**src/rtl/innerproduct_stream.sv**
```systemverilog
// innerproduct_stream: streaming inner product h' = sum x[i]*theta[i] over
// N_FEAT features, LANES features per beat, runtime-writable weight file,
// held result output with saturate or wrap arithmetic and sticky overflow.
module innerproduct_stream #(
  parameter int N_FEAT = 81,
  parameter int LANES  = 1,
  parameter int XW     = 7,
  parameter int TW     = 32,
  parameter int ACC_W  = 32,
  parameter int SAT    = 0,
  localparam int AW    = (N_FEAT > 1) ? $clog2(N_FEAT) : 1
) (
  input  logic                   clk,
  input  logic                   rst,
  input  logic                   w_we,
  input  logic [AW-1:0]          w_addr,
  input  logic [TW-1:0]          w_data,
  output logic                   w_busy,
  input  logic                   x_valid,
  output logic                   x_ready,
  input  logic [LANES*XW-1:0]    x_data,
  output logic                   y_valid,
  input  logic                   y_ready,
  output logic [ACC_W-1:0]       y_data,
  output logic                   y_ovf
);

  localparam int BEATS = (N_FEAT + LANES - 1) / LANES;
  localparam int BW    = (BEATS > 1) ? $clog2(BEATS) : 1;
  localparam int PW    = XW + 1 + TW;
  localparam int SW    = ((ACC_W > PW) ? ACC_W : PW) + $clog2(LANES + 1) + 1;
  localparam logic [AW:0]      NF      = (AW + 1)'(N_FEAT);
  localparam logic [BW-1:0]    LAST    = BW'(BEATS - 1);
  localparam logic [ACC_W-1:0] ACC_MAX = {1'b0, {(ACC_W-1){1'b1}}};
  localparam logic [ACC_W-1:0] ACC_MIN = {1'b1, {(ACC_W-1){1'b0}}};

  typedef enum logic {S_ACC, S_HOLD} state_t;

  state_t                  state, state_nxt;
  logic [BW-1:0]           bcnt;
  logic [ACC_W-1:0]        acc;
  logic                    ovf_sticky;
  logic [TW-1:0]           theta [N_FEAT];

  logic signed [SW-1:0]    sum;
  logic signed [PW-1:0]    prod;
  logic [31:0]             idx;
  logic [SW-ACC_W:0]       sum_hi;
  logic                    ovf_now;
  logic [ACC_W-1:0]        acc_upd;
  logic                    ovf_upd;
  logic                    beat_acc;
  logic                    last_beat;
  logic                    w_commit;

  assign beat_acc  = x_valid & x_ready;
  assign last_beat = (bcnt == LAST);
  assign w_commit  = w_we & (state == S_ACC) & (bcnt == '0) & ({1'b0, w_addr} < NF);

  // Weight file: not reset, written only between vectors
  always_ff @(posedge clk) begin
    if (w_commit) theta[w_addr] <= w_data;
  end

  // Full-precision beat sum; padding lanes past N_FEAT contribute nothing
  always_comb begin
    sum  = {{(SW-ACC_W){acc[ACC_W-1]}}, acc};
    prod = '0;
    idx  = '0;
    for (int unsigned k = 0; k < LANES; k++) begin
      idx = 32'(bcnt) * 32'(LANES) + 32'(k);
      if (idx < 32'(N_FEAT)) begin
        prod = $signed({1'b0, x_data[k*XW +: XW]}) * $signed(theta[idx[AW-1:0]]);
        sum  = sum + SW'(prod);
      end
    end
  end

  // Range check against ACC_W, then clamp or wrap
  always_comb begin
    sum_hi  = sum[SW-1:ACC_W-1];
    ovf_now = (|sum_hi) & ~(&sum_hi);
    acc_upd = sum[ACC_W-1:0];
    if (ovf_now && (SAT != 0)) acc_upd = sum[SW-1] ? ACC_MIN : ACC_MAX;
    ovf_upd = ovf_sticky | ovf_now;
  end

  // State register
  always_ff @(posedge clk or posedge rst) begin
    if (rst) state <= S_ACC;
    else     state <= state_nxt;
  end

  // Next-state and handshake outputs
  always_comb begin
    state_nxt = state;
    x_ready   = 1'b0;
    y_valid   = 1'b0;
    w_busy    = (bcnt != '0);
    case (state)
      S_ACC: begin
        x_ready = 1'b1;
        if (beat_acc && last_beat) state_nxt = S_HOLD;
      end
      S_HOLD: begin
        y_valid = 1'b1;
        w_busy  = 1'b1;
        if (y_ready) state_nxt = S_ACC;
      end
      default: state_nxt = S_ACC;
    endcase
  end

  // Accumulator, beat counter and result registers
  always_ff @(posedge clk or posedge rst) begin
    if (rst) begin
      bcnt       <= '0;
      acc        <= '0;
      ovf_sticky <= 1'b0;
      y_data     <= '0;
      y_ovf      <= 1'b0;
    end else if (beat_acc) begin
      if (last_beat) begin
        y_data     <= acc_upd;
        y_ovf      <= ovf_upd;
        acc        <= '0;
        ovf_sticky <= 1'b0;
        bcnt       <= '0;
      end else begin
        acc        <= acc_upd;
        ovf_sticky <= ovf_upd;
        bcnt       <= bcnt + 1'b1;
      end
    end
  end

endmodule

```
**config.mk**
```make
export PLATFORM = asap7
export DESIGN_NAME = innerproduct_stream
export DESIGN_NICKNAME = d
export VERILOG_FILES = /design/src/rtl/innerproduct_stream.sv
export SDC_FILE = /design/constraint.sdc
export NUM_CORES = 2
export LEC_CHECK = 0
export BUFFER_PORTS_ARGS = -buffer_cell BUFx2_ASAP7_75t_R
export CELL_PAD_IN_SITES_DETAIL_PLACEMENT = 1
export CELL_PAD_IN_SITES_GLOBAL_PLACEMENT = 2
export CORE_ASPECT_RATIO = 0.9
export CORE_MARGIN = 1
export CORE_UTILIZATION = 43
export CORNER = TC
export DETAILED_ROUTE_END_ITERATION = 12
export PLACE_DENSITY_LB_ADDON = 0.08
export SKIP_LAST_GASP = 1
export SLEW_MARGIN = 20
export SYNTH_ARGS = -nofsm -noshare
export SYNTH_HDL_FRONTEND = slang
export SYNTH_SLANG_ARGS = --single-unit
```
**constraint.sdc**
```tcl
# times in ps, capacitances in fF
create_clock -name clk -period 1610 [get_ports clk]
set_input_delay 80.5 -clock clk [delete_from_list [all_inputs] [get_ports clk]]
set_output_delay 80.5 -clock clk [all_outputs]
set_load 3 [all_outputs]
```
==> qor.csv <==
metric,value,unit
outcome,finished clean,
drt-total-wl,55.24,mm
via_per_inst,8.625,
netlist_instances,15510,
synth_seq_cells,2666,
root_buffer,BUFx16f,
cts_made_buffers,156,
grt_max_degree,138,
ys_seq_area_share,40.88,%
die_y,65.35,um
wl_m3,25.93,mm
core_region_area,4445,um2
worst_hold_path_type,primary input to flip-flop,
clkTransAtPathRegs,18,ps
track_usage,13.47,%
drc,0,
maxSlewViolCount,0,
hpwl,33.77,mm
cts_buffer_depth,4,
period_share,92.55,%
fin_ws,120.0,ps
drt_pre_antenna_iters,4,
start_util,43.14,%
nNetsFinal,14920,
slowest_delay,143,ps
cap_violations,0,
reg2reg_depth,33,
synth_top_cells_by_count,"AO21x1, NOR2x1, DFFHQNx1, BUFx2, INVx1",
path_class,flip-flop to flip-flop,
place_area,1870,um2
crit_arrival,1606,ps
ios,87,
drive_gt1_share,21.52,%
slew_headroom,13.68,%
port_buffers,86,
synth_area_leaders,"DFFHQNx1, AO21x1, NOR2x1",
cts_sinks,2666,
cp.required,1726,ps
cp-end-kind,flip-flop,
cts_tree,built,
cts_setup_buffers,0,
setup_tns,0,ps
vias,133800,
hold_viol,0,
finalSetupViolCount,0,
grt_overflow_total,0,
ys_types,47,
drt_iter0_markers,2923,
insertion_delay,134,ps
setup.worst_path.start_class,flip-flop,
fin_area,1975,um2
cpMostUsedCell,AO21x1,
ys_warn_count,1,
fmax,0.6711,GHz
die_x,72.39,um
n_antenna_cell,0,
grt_pass1_vias,120600,
synth_top_area_share,39.41,%
synth_top_area_cell,DFFHQNx1,
die_area,4731,um2
ctsHoldBuffers,40,
tightest_slew,276.2,ps
synthArstFlopShare,2.776,%
num_rows,234,
rsz0062_at_grt,false,
fin_crit,1490,ps
wl_per_cell,3.561,um
gp_congestion,0.5703,
cts_resized,0,
synthToLayoutAreaGrowth,2.983,%
synth_most_common_cell,AO21x1,
wl_m2,23.68,mm
holdWs,12.41,ps
slowest_stage,DFFASRHQNx1,
syn_area,1918,um2
grt_pass1_wl,78.15,mm
htreeDepth,4,
ant_nets,0,
hold_depth,3,
skew,16.26,ps
syn_area_per_cell,0.1236,um2
synth-main-ff-cell,DFFHQNx1,
cp_max_fo,55,
place_ws,142.5,ps
dr_wl_m4,4.687,mm
==> flip-flops by register name, summed over array words and instances (netlist names) <==
signal,flops
y_data,32
ovf_sticky,1
bcnt,7
state,1
theta,2592
acc,32
y_ovf,1
==> area by class of cell <==
type / instances / area, um2
clock inverters: 32 / 3.368
inverters: 1075 / 47.27
fillers: 26850 / 2471
tie cells: 74 / 3.237
multi-input cells: 10280 / 977.9
clock buffers: 247 / 86.87
repair buffers: 429 / 51.79
flip-flops and latches: 2666 / 783.9
well taps: 704 / 20.53
==> through the flow <==
step	utilization, %	instances
5_1_grt	44.42	15510
4_1_cts	44.17	15480
3_5_place_dp	42.07	15160
6_report	44.42	15510
3_3_place_gp	42.03	15150
2_1_floorplan	-	15590
==> critical path: cells and delay by family, from the launching register on <==
family	cells	cell delay (ps)
AOI/OAI and AO/OA	12	391
and+or+nand+nor	10	320
adders and majority gates	5	297
buffers and inverters	6	258
DFF	1	143
==> cell families (layout without fill, tap and decap cells) <==
| family | after synthesis | in the layout | share of synthesized area (%) |
|---|---|---|---|
| other cells | 1 | 74 | 0.002281 |
| xor+xnor | 133 | 133 | 1.114 |
| simple gates | 5144 | 5144 | 23.52 |
| flops | 2666 | 2666 | 40.88 |
| fa+ha+maj | 242 | 242 | 2.363 |
| compound gates | 4765 | 4765 | 24.00 |
| buf+inv | 2561 | 1783 | 8.125 |
==> metal layers <==
| layer | track usage, % | part of all wire (%) |
|---|---|---|
| M2 | 33.97 | 43 |
| M3 | 27.12 | 47 |
| M4 | 2.848 | 8.5 |
| M5 | 1.472 | 1.5 |
| M6 | 0.07857 | 0.062 |
| M7 | 0.1289 | 0.11 |
==> path summary, 6_finish.rpt <==
| check | start | slack (ps) | to |
|---|---|---|---|
| setup / recovery | bcnt[0]$_DFFE_PP0P_ | 120 | ovf_sticky$_DFFE_PP0P_ |
| hold / removal | w_data[3] | 12 | theta[8][3]$_DFFE_PP_ |
| setup reg to reg | bcnt[0]$_DFFE_PP0P_ | 120 | ovf_sticky$_DFFE_PP0P_ |
| hold reg to reg | acc[4]$_DFFE_PP0P_ | 61 | acc[4]$_DFFE_PP0P_ |
| max in group asynchronous | rst | 1505 | y_data[30]$_DFFE_PP0P_ |
| min in group asynchronous | rst | 41 | y_data[6]$_DFFE_PP0P_ |
==> placed cells by master (no fill, tap or decap), drive strengths merged, types with 321 or more instances in the layout <==
cell type	instances
AND2	821
AO21	3287
BUF	676
DFFHQN	2592
INV	1105
NAND2	865
NOR2	2621
OA21	321
OA211	884
OR3	496
Power is not shown: default switching activity piles up to over one toggle a cycle in this logic, so the estimate is an artifact.
